$ cat src/rtl/dma_param_fifo.sv
// dma_param_fifo: parametrised DMAC data FIFO with level flags, occupancy and sticky errors; define DMA_FIFO_FWFT_EN for first-word-fall-through reads
module dma_param_fifo #(
  parameter int DATA_W   = 16,
  parameter int ADDR_W   = 3,
  parameter int AF_LEVEL = 6,
  parameter int AE_LEVEL = 2
) (
  input  logic              clk,
  input  logic              rst,
  input  logic              wr_en,
  input  logic [DATA_W-1:0] wr_data,
  input  logic              rd_en,
  output logic [DATA_W-1:0] rd_data,
  output logic              rd_valid,
  output logic              full,
  output logic              empty,
  output logic              almost_full,
  output logic              almost_empty,
  output logic [ADDR_W:0]   count,
  output logic              overflow,
  output logic              underflow,
  input  logic              clr_err
);
  localparam logic [ADDR_W:0] DEPTH = {1'b1, {ADDR_W{1'b0}}};
  localparam logic [ADDR_W:0] AF    = (ADDR_W+1)'(AF_LEVEL);
  localparam logic [ADDR_W:0] AE    = (ADDR_W+1)'(AE_LEVEL);
  localparam logic [ADDR_W:0] ONE   = (ADDR_W+1)'(1);
  logic [DATA_W-1:0] mem_q [2**ADDR_W];
  logic [ADDR_W-1:0] wr_ptr_q, rd_ptr_q;
  logic [ADDR_W:0]   count_q, count_d;
  logic              overflow_q, overflow_d, underflow_q, underflow_d;
  logic              wr_acc, rd_acc;
  assign full         = count_q == DEPTH;
  assign empty        = count_q == '0;
  assign almost_full  = count_q >= AF;
  assign almost_empty = count_q <= AE;
  assign count        = count_q;
  assign overflow     = overflow_q;
  assign underflow    = underflow_q;
  assign wr_acc       = wr_en && !full;
  assign rd_acc       = rd_en && !empty;
  always_comb begin
    count_d     = wr_acc && !rd_acc ? count_q + ONE : rd_acc && !wr_acc ? count_q - ONE : count_q;
    overflow_d  = (wr_en && full) || (overflow_q && !clr_err);
    underflow_d = (rd_en && empty) || (underflow_q && !clr_err);
  end
  always_ff @(posedge clk or posedge rst)
    if (rst) begin
      wr_ptr_q    <= '0;
      rd_ptr_q    <= '0;
      count_q     <= '0;
      overflow_q  <= 1'b0;
      underflow_q <= 1'b0;
    end else begin
      if (wr_acc) wr_ptr_q <= wr_ptr_q + ADDR_W'(1);
      if (rd_acc) rd_ptr_q <= rd_ptr_q + ADDR_W'(1);
      count_q     <= count_d;
      overflow_q  <= overflow_d;
      underflow_q <= underflow_d;
    end
  always_ff @(posedge clk)
    if (wr_acc) mem_q[wr_ptr_q] <= wr_data;
`ifdef DMA_FIFO_FWFT_EN
  assign rd_data  = mem_q[rd_ptr_q];
  assign rd_valid = !empty;
`else
  logic [DATA_W-1:0] rd_data_q;
  logic              rd_valid_q;
  always_ff @(posedge clk or posedge rst)
    if (rst) begin
      rd_data_q  <= '0;
      rd_valid_q <= 1'b0;
    end else begin
      if (rd_acc) rd_data_q <= mem_q[rd_ptr_q];
      rd_valid_q <= rd_acc;
    end
  assign rd_data  = rd_data_q;
  assign rd_valid = rd_valid_q;
`endif
endmodule

$ cat config.mk
export PLATFORM = ihp-sg13g2
export DESIGN_NAME = dma_param_fifo
export DESIGN_NICKNAME = d
export VERILOG_FILES = /design/src/rtl/dma_param_fifo.sv
export SDC_FILE = /design/constraint.sdc
export NUM_CORES = 1
export LEC_CHECK = 0
export BUFFER_PORTS_ARGS = -buffer_cell sg13g2_buf_4
export CAP_MARGIN = 20
export CORE_UTILIZATION = 50
export DETAILED_ROUTE_END_ITERATION = 10
export PLACE_DENSITY = 0.7
export REMOVE_ABC_BUFFERS = 1
export SETUP_SLACK_MARGIN = 0.4
export SLEW_MARGIN = 10
export SYNTH_ARGS = -nofsm -noshare
export SYNTH_HDL_FRONTEND = slang
export SYNTH_SLANG_ARGS = --single-unit
$ cat constraint.sdc
create_clock -name clk -period 3 [get_ports clk]
set_input_delay 0.45 -clock clk [delete_from_list [all_inputs] [get_ports clk]]
set_output_delay 0.45 -clock clk [all_outputs]
set_load 0.01 [all_outputs]
$ cat ihp-sg13g2_excerpts/config.mk
# From ihp-sg13g2/config.mk (excerpt)
# The design's config.mk overrides what is set with ?=.
export DONT_USE_CELLS += \
sg13g2_lgcp_1 \
sg13g2_sighold \
sg13g2_slgcp_1 \
sg13g2_dfrbp_2
export IO_PLACER_V ?= Metal2
export IO_PLACER_H ?= Metal3
export MIN_ROUTING_LAYER    ?= Metal2
export MAX_ROUTING_LAYER    ?= Metal5
$ cat ihp-sg13g2_excerpts/tech.lef
# From ihp-sg13g2/lef/sg13g2_tech.lef (excerpt)
LAYER Metal1
  TYPE ROUTING ;
  DIRECTION HORIZONTAL ;
  PITCH 0.42 ;
  WIDTH 0.16 ;
END Metal1
LAYER Metal2
  TYPE ROUTING ;
  DIRECTION VERTICAL ;
  PITCH 0.48 ;
  WIDTH 0.20 ;
END Metal2
LAYER Metal3
  TYPE ROUTING ;
  DIRECTION HORIZONTAL ;
  PITCH 0.42 ;
  WIDTH 0.20 ;
END Metal3
LAYER Metal4
  TYPE ROUTING ;
  DIRECTION VERTICAL ;
  PITCH 0.48 ;
  WIDTH 0.20 ;
END Metal4
LAYER Metal5
  TYPE ROUTING ;
  DIRECTION HORIZONTAL ;
  PITCH 0.42 ;
  WIDTH 0.20 ;
END Metal5
# From ihp-sg13g2/lef/sg13g2_stdcell.lef (excerpt)
SITE CoreSite
  CLASS CORE ;
  SIZE 0.48 BY 3.78 ;
END CoreSite
$ cat ihp-sg13g2_excerpts/setRC.tcl
# From ihp-sg13g2/setRC.tcl (excerpt)
# Resistance in kohm and capacitance in pF, per um of wire. Final timing uses extracted values instead.
set_layer_rc -layer Metal2 -resistance 2.53519E-03 -capacitance 1.69121E-04
set_layer_rc -layer Metal3 -resistance 1.54329E-03 -capacitance 1.82832E-04
set_layer_rc -layer Metal4 -resistance 6.31424E-04 -capacitance 1.66454E-04
set_layer_rc -layer Metal5 -resistance 6.84051E-04 -capacitance 8.57431E-05
set_wire_rc -signal -resistance 2.07259E-03 -capacitance 1.73072E-04
set_wire_rc -clock -resistance 2.48603E-03 -capacitance 1.44812E-04
$ cat ihp-sg13g2_excerpts/cells.lib
/* Excerpt of the cell library that the flow read, with its values unchanged. Cells: for some kinds
   of gate, the type with the most total area after synthesis of the first run. Some cells of the
   worst setup path after layout of the first run are included. Delay tables are given for some arcs
   of that path, cut to the rows and columns near its slews and loads. Of an arc's conditions, only
   those that set its delay on the path are kept. Everything else is left out. */
/* ihp-sg13g2/lib/sg13g2_stdcell_typ_1p20V_25C.lib */
library (sg13g2_stdcell_typ_1p20V_25C) {
  delay_model : table_lookup;
  capacitive_load_unit (1,pf);
  leakage_power_unit : "1pW";
  time_unit : "1ns";
  voltage_unit : "1V";
  nom_temperature : 25;
  nom_voltage : 1.2;
  operating_conditions (sg13g2_stdcell_typ_1p20V_25C) {
    process : 1;
    temperature : 25;
    voltage : 1.2;
  }
  lu_table_template (TIMING_DELAY_7x7ds1) {
    variable_1 : input_net_transition;
    variable_2 : total_output_net_capacitance;
  }
  cell (sg13g2_a21oi_2) {
    area : 14.5152;
    pin (Y) {
      direction : "output";
      function : "!((A1*A2)+B1)";
      max_capacitance : 0.6;
      timing () {
        related_pin : "A2";
        timing_sense : negative_unate;
        timing_type : combinational;
        cell_rise (TIMING_DELAY_7x7ds1) {
          index_1 ("0.0186, 0.0966");
          index_2 ("0.001, 0.0468");
          values ( \
            "0.0509954, 0.185723", \
            "0.0785486, 0.218856" \
          );
        }
      }
    }
    pin (A1) {
      direction : "input";
      capacitance : 0.00581304;
    }
    pin (A2) {
      direction : "input";
      capacitance : 0.00608028;
    }
    pin (B1) {
      direction : "input";
      capacitance : 0.00564011;
    }
  }
  cell (sg13g2_buf_1) {
    area : 7.2576;
    cell_leakage_power : 110.317;
    pin (X) {
      direction : "output";
      function : "A";
      max_capacitance : 0.3;
      timing () {
        related_pin : "A";
        timing_sense : positive_unate;
        timing_type : combinational;
        cell_fall (TIMING_DELAY_7x7ds1) {
          index_1 ("0.3294, 0.6408, 1.263");
          index_2 ("0.0234, 0.039, 0.0648");
          values ( \
            "0.194589, 0.229552, 0.287209", \
            "0.237272, 0.27227, 0.32979", \
            "0.292907, 0.329177, 0.387075" \
          );
        }
      }
    }
    pin (A) {
      direction : "input";
      capacitance : 0.00226339;
    }
  }
  cell (sg13g2_dfrbpq_1) {
    area : 48.9888;
    cell_leakage_power : 510.516;
    pin (Q) {
      direction : "output";
      function : "IQ";
      max_capacitance : 0.3;
      timing () {
        related_pin : "CLK";
        timing_sense : non_unate;
        timing_type : rising_edge;
        cell_rise (TIMING_DELAY_7x7ds1) {
          index_1 ("0.0186, 0.0966, 0.174");
          index_2 ("0.001, 0.0234, 0.039");
          values ( \
            "0.156312, 0.221556, 0.264872", \
            "0.193883, 0.259702, 0.303134", \
            "0.219552, 0.28525, 0.328671" \
          );
        }
      }
    }
    pin (CLK) {
      direction : "input";
      capacitance : 0.00276968;
    }
    pin (D) {
      direction : "input";
      capacitance : 0.00141962;
    }
    pin (RESET_B) {
      direction : "input";
      capacitance : 0.00508666;
    }
    ff (IQ,IQN) {
      clear : "RESET_B'";
      clocked_on : "CLK";
      next_state : "D";
    }
  }
  cell (sg13g2_mux2_1) {
    area : 18.144;
    cell_leakage_power : 246.339;
    pin (X) {
      direction : "output";
      function : "(!S*A0)+(S*A1)";
      max_capacitance : 0.3;
      timing () {
        related_pin : "S";
        timing_sense : negative_unate;
        timing_type : combinational;
        when : "(A0 * !A1)";
        cell_rise (TIMING_DELAY_7x7ds1) {
          index_1 ("0.0966, 0.174");
          index_2 ("0.001, 0.0234");
          values ( \
            "0.148863, 0.218209", \
            "0.169573, 0.238893" \
          );
        }
      }
    }
    pin (A0) {
      direction : "input";
      capacitance : 0.00278055;
    }
    pin (A1) {
      direction : "input";
      capacitance : 0.00288461;
    }
    pin (S) {
      direction : "input";
      capacitance : 0.00505031;
    }
  }
  cell (sg13g2_nand2b_1) {
    area : 9.072;
    cell_leakage_power : 128.618;
    pin (Y) {
      direction : "output";
      function : "!(!A_N*B)";
      max_capacitance : 0.3;
    }
    pin (A_N) {
      direction : "input";
      capacitance : 0.00224218;
    }
    pin (B) {
      direction : "input";
      capacitance : 0.00302537;
    }
  }
  cell (sg13g2_nand4_1) {
    area : 10.8864;
    pin (Y) {
      direction : "output";
      function : "!(A*B*C*D)";
      max_capacitance : 0.3;
      timing () {
        related_pin : "D";
        timing_sense : negative_unate;
        timing_type : combinational;
        cell_fall (TIMING_DELAY_7x7ds1) {
          index_1 ("0.0966, 0.174, 0.3294, 0.6408");
          index_2 ("0.039, 0.0648, 0.108");
          values ( \
            "0.412895, 0.615797, 0.954387", \
            "0.436884, 0.639755, 0.978807", \
            "0.480567, 0.684932, 1.02435", \
            "0.557601, 0.77073, 1.11463" \
          );
        }
      }
    }
    pin (A) {
      direction : "input";
      capacitance : 0.00287103;
    }
    pin (B) {
      direction : "input";
      capacitance : 0.00301034;
    }
    pin (C) {
      direction : "input";
      capacitance : 0.00302907;
    }
    pin (D) {
      direction : "input";
      capacitance : 0.00299934;
    }
  }
  cell (sg13g2_nor2_2) {
    area : 10.8864;
    pin (Y) {
      direction : "output";
      function : "!(A+B)";
      max_capacitance : 0.3;
      timing () {
        related_pin : "B";
        timing_sense : negative_unate;
        timing_type : combinational;
        cell_fall (TIMING_DELAY_7x7ds1) {
          index_1 ("0.0966, 0.174, 0.3294");
          index_2 ("0.001, 0.0234");
          values ( \
            "0.0386333, 0.0870498", \
            "0.0485818, 0.112864", \
            "0.060578, 0.150354" \
          );
        }
      }
    }
    pin (A) {
      direction : "input";
      capacitance : 0.00580332;
    }
    pin (B) {
      direction : "input";
      capacitance : 0.00560432;
    }
  }
  cell (sg13g2_o21ai_1) {
    area : 9.072;
    cell_leakage_power : 126.64;
    pin (Y) {
      direction : "output";
      function : "!((A1+A2)*B1)";
      max_capacitance : 0.3;
    }
    pin (A1) {
      direction : "input";
      capacitance : 0.00337155;
    }
    pin (A2) {
      direction : "input";
      capacitance : 0.0033406;
    }
    pin (B1) {
      direction : "input";
      capacitance : 0.00320963;
    }
  }
}
# Cells and area after synthesis of the first run, for the excerpt's cell types
# cell n total_area_um2
set synth_cells_by_type {}
lappend synth_cells_by_type {dfrbpq_1 157 7691.2}
lappend synth_cells_by_type {mux2_1 129 2340.6}
lappend synth_cells_by_type {o21ai_1 84 762.0}
lappend synth_cells_by_type {nand2b_1 69 626.0}
lappend synth_cells_by_type {buf_1 26 188.7}
lappend synth_cells_by_type {nand4_1 4 43.5}
lappend synth_cells_by_type {a21oi_2 1 14.5}
lappend synth_cells_by_type {nor2_2 1 10.9}
lappend synth_cells_by_type {{types not in the excerpt (22)} 123 1905.0}
lappend synth_cells_by_type {total 594 13582.5}

# Cell delays on the worst setup path of the routed design of the first run
# Loads are pin plus wire capacitance. Wire resistance can move a delay away from a plain table lookup.
dict set report layout_path_start {
  kind {reg2reg}
  launch_clk_at_ns 0.3672
}
# cell arc edges input_wire_delay_ns in_slew_ns fanout load_cap_pF cell_delay_ns
set layout_path_arcs {}
lappend layout_path_arcs {dfrbpq_1 CLK->Q rise->rise 0.0000 0.0247 4 0.0268 0.2337}
lappend layout_path_arcs {nor2_2 B->Y rise->fall 0.0003 0.1144 3 0.0188 0.0819}
lappend layout_path_arcs {a21oi_2 A2->Y fall->rise 0.0004 0.0571 7 0.0372 0.1728}
lappend layout_path_arcs {nand4_1 D->Y rise->fall 0.0010 0.1762 6 0.0555 0.5665}
lappend layout_path_arcs {buf_1 A->X fall->fall 0.0004 0.6191 7 0.0494 0.2919}
lappend layout_path_arcs {mux2_1 S->X fall->rise 0.0010 0.1614 1 0.0051 0.1790}
dict set report layout_capture {
  arrival_ns 1.8962
  t_required_ns 3.2510
  setup_slack_ns 1.3548
}

==> results.toml, run 1 <==
[sta]
period_needed_ns = 1.65
report.final.setup_viol = 0
rsz0062_at_grt = "false"
worstMarginPinSlew_ns = 0.619
fin_skew_ns = 0.00463
drv_fanout = 1
report.final.slew_viol_count = 0
fin_tns_setup_ns = 0
max_freq_mhz = 608
fin_crit_sh_pct = 54.8
relSlewSlack_pct = 75.3
finalHoldViolCount = 0
worst_slack_ns = 1.35

[yosys]
synth-main-ff-cell = "dfrbpq_1"
synth_area_um2 = 13600
synth_area_per_cell_um2 = 22.9
ys_seq_elements = 157
synth_largest_area_cell = "dfrbpq_1"
synth_top_area_share_pct = 56.6
yosysWarnings = 1
synth_area_leaders = "dfrbpq_1 (57%), mux2_1 (17%), o21ai_1 (5.6%)"
yosysUniqueCellTypes = 30
seq_area_frac_synth_pct = 56.6
netlist_instances = 594

[job]
maxCapViolCount = 0

[cts]
cts.sinks = 157
root_buffer = "buf_8"
clk_latency_ns = 0.37
numCtsBuffers = 49
cts_buffer_depth = 3
cts_resized = 0
cts_tree = "built"
clkTransAtPathRegs_ns = 0.02
cts_hold_buffers = 0
htree_num_levels = 5
cts_setup_buffers = 0

[setup_path]
cp_data_arrival_time_ns = 1.90
start_kind = "register"
crit_path_max_incr_delay_ns = 0.57
crit_type = "reg -> reg"
cp_max_fo = 7
end_kind = "register"
crit_chain = "nor2_2, a21oi_2, nand4_1, buf_1, mux2_1"
critPathRequiredTime_ns = 3.25
crit_path_top_delay_cell = "nand4_1"

[floorplan]
die_area_um2 = 39900
initial_core_util_pct = 50.9
core_um2 = 26700
fp.dieW_um = 200
tapCellCount = 0
num_rows = 43
die_h_um = 200
top_level_ports = 48

[pwr]
p_leak_nw = 780
power.density_cell_area_nw_per_um2 = 575
ir_drop_uv = 5020

[drt]
drt-total-wl_um = 23300
drc = 0
vias_per_cell = 5.84
ant_nets = 0
drtPass1Iterations = 4
wl_per_cell_um = 28.8
vias = 4721
wl_metal4_um = 300
dr_wl_metal3_um = 11100
wl_metal2_um = 12000
drt_iter0_markers = 237

[outcome]
violations = "max-fanout violations"
outcome = "finished, violations left"

[grt]
grt_max_degree = 17
overflow = 0
grt_pass1_vias = 5182
grt_pass1_wl_um = 36500
antenna_found_initial = 0
globalRouteTotalUtil_pct = 8.08

[hold_path]
hold_class = "in -> reg"

[finish]
layout-area-overhead-vs-synth_pct = 19.8
diodes = 0
finalNetCount = 829
final_common_cell = "dfrbpq_1"
multi_input_area_um2 = 5010
register_area_um2 = 7690
nFillCells = 1279
final_cell_mix = "dfrbpq_1 (157), mux2_1 (129), tiehi (128)"
drive_gt1_share_pct = 13.0

[placed_design]
globalplace.congestion = 0.467
place_ws_ns = 1.03
dp_hpwl_um = 16900
port_buffers = 47
==> logic make-up (layout without fill, tap and decap cells) <==
kind of cell	after synthesis	in the layout	share of synthesized area [%]
buf+inv	75	163	6.47
compound gates	92	92	6.25
other cells	1	128	0.0534
mux	145	145	21.7
flops	157	157	56.6
simple gates	116	116	8.03
xor+xnor	8	8	0.855
==> worst paths after layout <==
kind,slack [ns],cells after the start,startpoint,endpoint
setup reg to reg,1.35,5,count[2],mem_q[3][2]
setup / recovery,1.35,5,count[2],mem_q[3][2]
max in group asynchronous,2.05,4,rst,underflow
min in group asynchronous,0.44,2,rst,rd_ptr_q[0]
hold reg to reg,0.28,2,rd_data[5],rd_data[5]
hold / removal,0.28,3,wr_en,overflow
==> registers in the layout, summed over array words and instances, names as in the netlist <==
| signal | count |
|---|---|
| count | 4 |
| mem_q | 128 |
| overflow | 1 |
| rd_data | 16 |
| rd_ptr_q | 3 |
| rd_valid | 1 |
| underflow | 1 |
| wr_ptr_q | 3 |
==> stage by stage <==
stage	instance area, um2	hold WS, ns	power, mW	cells	utilization [%]
2_1_floorplan	13700	0.287	6.35	657	-
3_3_place_gp	14800	0.276	6.99	757	55.3
3_5_place_dp	14800	0.281	7.10	757	55.3
4_1_cts	16300	0.263	9.40	809	61.0
5_1_grt	16300	0.263	9.79	809	61.0
6_report	16300	0.280	9.37	809	61.0
==> cell type report <==
cell class / instances / area share [%]
inverters: 11 / 0.379
clock buffers: 49 / 9.24
multi-input cells: 361 / 30.8
clock inverters: 3 / 0.100
flip-flops and latches: 157 / 47.3
tie cells: 128 / 5.71
repair buffers: 100 / 6.56
==> synth_stat cells (2+ instances only) <==
cell      count
xnor2_1       8
nor3_1        3
nand3_1       2
buf_16        4
buf_4        12
mux4_1       16
a22oi_1       3
nor2_1        2
buf_1        26
buf_2        17
nand2_1      22
o21ai_1      84
a21oi_1       3
nor4_2        5
mux2_1      129
nand4_1       4
inv_1        10
dfrbpq_1    157
buf_8         5
nand2b_1     69
and2_1        4
==> report_power, final <==
| group | switching, mW | internal [mW] | total, mW |
|---|---|---|---|
| combinational | 1.03 | 1.38 | 2.42 |
| sequential | 0.404 | 4.26 | 4.67 |
| clock | 0.699 | 1.58 | 2.28 |
==> routing by layer <==
| metal | track usage (%) | share of wire [%] |
|---|---|---|
| Metal5 | 0 | 0 |
| Metal4 | 0.0555 | 1.3 |
| Metal3 | 14.0 | 47 |
| Metal2 | 18.7 | 51 |
==> worst max-delay path, delay by kind of cell, from the launching register on <==
family | cells | cell delay [ns]
simple gates | 2 | 0.65
buf+inv | 1 | 0.29
flops | 1 | 0.23
mux | 1 | 0.18
compound gates | 1 | 0.17
(Power assumes the default switching activity.)
==> inputs of run 2 (changes only) <==
==> constraint.sdc (replaced) <==
create_clock -name clk -period 1.6 [get_ports clk]
set_input_delay 0.24 -clock clk [delete_from_list [all_inputs] [get_ports clk]]
set_output_delay 0.24 -clock clk [all_outputs]
set_load 0.01 [all_outputs]
==> run 2 against run 1 <==
Effect of this change: the flow still finishes with violations (max-fanout violations); fmax grew 40%; core utilization increased by 2.1 points; register-to-register slack worse by 0.93 ns; sequential power is 88% higher; non-clock buffer count is 34 higher; count of clock-buffer cells in the layout is the same; final cell count is 4.2% higher; clock skew is 0.0014 ns higher; critical endpoint is now mem_q[1][3]; largest cell class unchanged.
==> results.toml, run 2 (synthesis results as in run 1) <==
[setup_path]
timing.critical_path.mode_cell = "buf_2"
cp_max_fo = 7
end_kind = "register"
crit_path_max_incr_delay_ns = 0.27
crit_chain = "buf_1, nand4_1, buf_2, buf_2, mux2_1"
critPathRequiredTime_ns = 1.85
r2r_end = "mem_q[1][3]"
start_kind = "register"
crit_type = "reg -> reg"
reg2reg_depth = 5
crit_path_top_delay_cell = "dfrbpq_1"
r2r_start = "wr_ptr_q[0]"
r2r_slack_ns = 0.43
cp_data_arrival_time_ns = 1.42

[grt]
antenna_found_initial = 0
grt_pass1_vias = 5097
globalRouteTotalUtil_pct = 7.92
grt_pass1_wl_um = 35800
grt_max_degree = 17
overflow = 0

[floorplan]
num_rows = 43
top_level_ports = 48
tapCellCount = 0
die_area_um2 = 39900
fp.dieW_um = 200
core_um2 = 26700
initial_core_util_pct = 50.9
die_h_um = 200

[sta]
fin_tns_setup_ns = 0
fin_crit_sh_pct = 73.2
finalHoldViolCount = 0
fin_skew_ns = 0.00600
period_needed_ns = 1.17
worstMarginPinSlew_ns = 0.328
report.final.slew_viol_count = 0
report.final.setup_viol = 0
max_freq_mhz = 853
relSlewSlack_pct = 86.9
drv_fanout = 1
hold_slack_ns = 0.0748
rsz0062_at_grt = "true"

[finish]
final_cell_mix = "dfrbpq_1 (151), mux2_1 (129), tiehi (128)"
largest-register = "mem_q"
final_util_pct = 63.1
largest_register_ffs = 128
multi_input_area_um2 = 5010
final_common_cell = "dfrbpq_1"
nFillCells = 1224
layout-area-overhead-vs-synth_pct = 24.0
register_area_um2 = 7700
drive_gt1_share_pct = 19.6
finalNetCount = 863
stdcell_area_um2 = 16800
diodes = 0

[hold_path]
holdPathEnd = "underflow"
whs_path_depth = 3
hold_class = "in -> reg"
min-delay-start = "rd_en"

[placed_design]
dp_hpwl_um = 16200
placedInstanceArea_um2 = 14900
port_buffers = 47
globalplace.congestion = 0.463

[outcome]
outcome = "finished, violations left"
violations = "max-fanout violations"

[cts]
cts_tree = "built"
cts.sinks = 157
numCtsBuffers = 49
cts_buffer_depth = 3
clkTransAtPathRegs_ns = 0.03
root_buffer = "buf_8"
htree_num_levels = 5
clk_latency_ns = 0.37

[drt]
vias = 4818
dr_wl_metal3_um = 10300
drtPass1Iterations = 4
drt-total-wl_um = 23300
wl_metal4_um = 357
wl_per_cell_um = 27.6
vias_per_cell = 5.72
ant_nets = 0
drt_iter0_markers = 275
wl_metal2_um = 12600
drc = 0

[pwr]
p_leak_nw = 764
power.density_cell_area_nw_per_um2 = 1060
ir_drop_uv = 11000

[job]
maxCapViolCount = 0
==> run 2: cell types whose count changed in the layout (fill, tap and decap cells not counted), sizes merged <==
| cell | previous run | this run |
|---|---|---|
| buf | 149 | 183 |
==> run 2: area by class of cell <==
class / instances / area share [%]
Clock buffer: 49 / 8.93
Inverter: 11 / 0.366
Multi-Input combinational cell: 361 / 29.8
Timing Repair Buffer: 134 / 9.59
Clock inverter: 3 / 0.0970
Sequential cell: 157 / 45.7
Tie cell: 128 / 5.52
==> run 2: worst max path at each step <==
stage                           start           end  slack (ns)  cells past startpoint
after detailed placement        wr_en   mem_q[4][9]        0.18                      6
final                     wr_ptr_q[0]   mem_q[1][3]        0.43                      5
after floorplan           rd_ptr_q[0]   rd_data[15]       -0.45                      4
after global routing         count[1]      count[3]        0.34                     11
after CTS                    count[2]  mem_q[5][10]        0.40                      5
after global placement          wr_en   mem_q[4][9]        0.18                      6
==> run 2: critical path: cells and delay by family (launching register included) <==
family	cells	cell delay, ns
buf+inv	3	0.48
flops	1	0.27
mux	1	0.16
simple gates	1	0.15
==> run 2: per-layer routing <==
metal	part of all wire [%]	track usage, %	vias to the layer above
Metal1	-	-	2572
Metal2	54	19.4	2165
Metal3	44	13.0	74
Metal4	1.5	0	7
Metal5	0.056	0	-
==> run 2: power breakdown <==
group | total, mW | internal [mW] | switching [mW]
Sequential | 8.80 | 8.01 | 0.796
Clock | 4.27 | 2.97 | 1.30
Combinational | 4.79 | 2.89 | 1.90
Total | 17.9 | 13.9 | 3.99
==> run 2: per-stage QoR <==
stage | std cells | power (mW) | worst slack, ns
after floorplan | 657 | 11.9 | -0.448
after global placement | 769 | 13.2 | 0.178
after detailed placement | 769 | 13.4 | 0.179
after CTS | 829 | 17.8 | 0.397
after global routing | 843 | 18.7 | 0.341
final | 843 | 17.9 | 0.428
==> run 2: timing repair <==
action,CTS,global route
gates resized for setup,36,35
setup buffers,8,14
pin swaps,5,8
setup endpoints to repair,138,144
hold buffers,0,0
==> inputs of run 3 (changes only) <==
==> constraint.sdc (replaced) <==
create_clock -name clk -period 1.2 [get_ports clk]
set_input_delay 0.18 -clock clk [delete_from_list [all_inputs] [get_ports clk]]
set_output_delay 0.18 -clock clk [all_outputs]
set_load 0.01 [all_outputs]
==> run 3 against run 2 <==
Effect of this change: critical endpoint is now mem_q[1][5]; design area up 15%; highest routed layer unchanged; the run ends with max-fanout violations, negative setup slack unresolved; critical path type unchanged; die area stayed put; largest cell class unchanged; clock power grew 33%; final cell count increased by 9.0%.
==> results.toml, run 3 (synthesis results as in run 1) <==
[finish]
finalNetCount = 939
largest-register = "mem_q"
final_cell_mix = "dfrbpq_1 (133), mux2_1 (129), tiehi (128)"
register_area_um2 = 7730
nFillCells = 988
largest_register_ffs = 128
final_common_cell = "dfrbpq_1"
multi_input_area_um2 = 5110
drive_gt1_share_pct = 28.2
stdcell_area_um2 = 19300
layout-area-overhead-vs-synth_pct = 42.3
fin_cells = 919
diodes = 0

[sta]
worstMarginPinSlew_ns = 0.238
report.final.setup_viol = 51
finalHoldViolCount = 0
report.final.slew_viol_count = 0
relSlewSlack_pct = 90.5
drv_fanout = 1
rsz0062_at_grt = "true"
worst_slack_ns = -0.0701
max_freq_mhz = 787
period_needed_ns = 1.27
fin_skew_ns = 0.0104
fin_crit_sh_pct = 106

[cts]
root_buffer = "buf_8"
cts.sinks = 157
htree_num_levels = 5
cts_tree = "built"
clk_latency_ns = 0.37
clkTransAtPathRegs_ns = 0.03
numCtsBuffers = 49
cts_buffer_depth = 3

[pwr]
pwr-share-seq_pct = 44.2
p_sw_share_pct = 22.5
p_total_mw = 26.8
switchingPower_mw = 6.02
p_leak_nw = 687
pwr-share-comb_pct = 34.6
intPower_mw = 20.8
p_clk_share_pct = 21.2
ir_drop_uv = 14100
power.density_cell_area_nw_per_um2 = 1390

[drt]
vias = 5345
drt_iter0_markers = 327
drc = 0
vias_per_cell = 5.82
drt-total-wl_um = 26500
wl_per_cell_um = 28.8
drtPass1Iterations = 4
ant_nets = 0

[placed_design]
port_buffers = 47
dp_hpwl_um = 16300
globalplace.congestion = 0.464
placedInstanceArea_um2 = 15100
placedCellCount = 775
place_ws_ns = -0.0355

[grt]
grt_pass1_vias = 5437
grt_pass1_wl_um = 38500
grt_max_degree = 17
antenna_found_initial = 0
globalRouteTotalUtil_pct = 8.53
overflow = 0

[outcome]
violations = "max-fanout violations, negative setup slack"
outcome = "finished, violations left"

[setup_path]
cp_data_arrival_time_ns = 1.52
start_kind = "register"
cp_max_fo = 6
crit_type = "reg -> reg"
end_kind = "register"
critPathRequiredTime_ns = 1.45

[floorplan]
tapCellCount = 0
num_rows = 43
fp.dieW_um = 200
die_h_um = 200
top_level_ports = 48
initial_core_util_pct = 50.9
core_um2 = 26700
die_area_um2 = 39900

[hold_path]
hold_class = "in -> reg"

[job]
maxCapViolCount = 0
-- run 3: cell types whose count changed in the layout (fill, tap and decap cells not counted), moves of 2 or more --
cell      before  now
inv_1         13   11
dfrbpq_2       6   24
buf_16        16   43
nor3_1         3    1
buf_8         43  103
buf_1         37   60
nand2b_1      69   67
buf_4         59   29
buf_2         28   23
nand2b_2       0    2
nor3_2         0    2
dfrbpq_1     151  133
nand2_1       22    4
nand2_2        0   18
-- run 3: area by class of cell --
| class | count | share of cell area, % |
|---|---|---|
| Clock buffer | 49 | 7.78 |
| Clock inverter | 3 | 0.0845 |
| Inverter | 11 | 0.394 |
| Multi-Input combinational cell | 361 | 26.4 |
| Sequential cell | 157 | 40.0 |
| Tie cell | 128 | 4.81 |
| Timing Repair Buffer | 210 | 20.5 |
-- run 3: per-stage QoR --
step                      TNS [ns]  hold slack [ns]  utilization (%)
after floorplan             -63.25            0.287                -
after global placement     -0.0529            0.276             56.6
after CTS                        0          0.00833             69.5
after detailed placement    -0.727            0.278             56.6
final                        -1.71           0.0265             72.4
after global routing         -7.50          0.00341             72.4
-- run 3: what timing repair did --
item                                   CTS  global route
setup endpoints to repair              181           183
setup buffers                           61            30
hold buffers                             1             0
resized for setup                      181            67
endpoints found under the hold margin    1             0
pin swaps                               19            27
-- run 3: critical path, stage by stage, from the launching register on --
cell and delay [ns]:
dfrbpq_2 0.19, nor2b_2 0.10, buf_2 0.08, a21oi_2 0.14, buf_1 0.13, nand4_1 0.15, buf_4 0.15, buf_8 0.09
mux2_1 0.13
-- run 3: per-layer routing --
metal,up-vias,wire [um],GRT usage [%]
Metal1,2734,-,-
Metal2,2479,14800,22.0
Metal3,128,10800,13.0
Metal4,4,822,0.0555
Metal5,-,49,0
-- run 3: worst paths after layout --
path	start	to	slack (ns)	cells past startpoint
min reg2reg	rd_data[3]	rd_data[3]	0.29	2
min	wr_data[15]	mem_q[2][15]	0.03	2
max reg2reg	count[3]	mem_q[1][5]	-0.07	8
min in group asynchronous	rst	wr_ptr_q[0]	0.21	2
max	count[3]	mem_q[1][5]	-0.07	8
max in group asynchronous	rst	rd_data[13]	0.69	3
-- run 3: power groups by stage --
stage                     clock, mW  sequential (mW)  combinational (mW)
after floorplan                   0             11.8                3.90
final                          5.67             11.8                9.28
after global routing           5.96             12.1                9.88
after global placement            0             11.7                6.10
after detailed placement          0             11.7                6.25
after CTS                      5.72             11.8                8.29
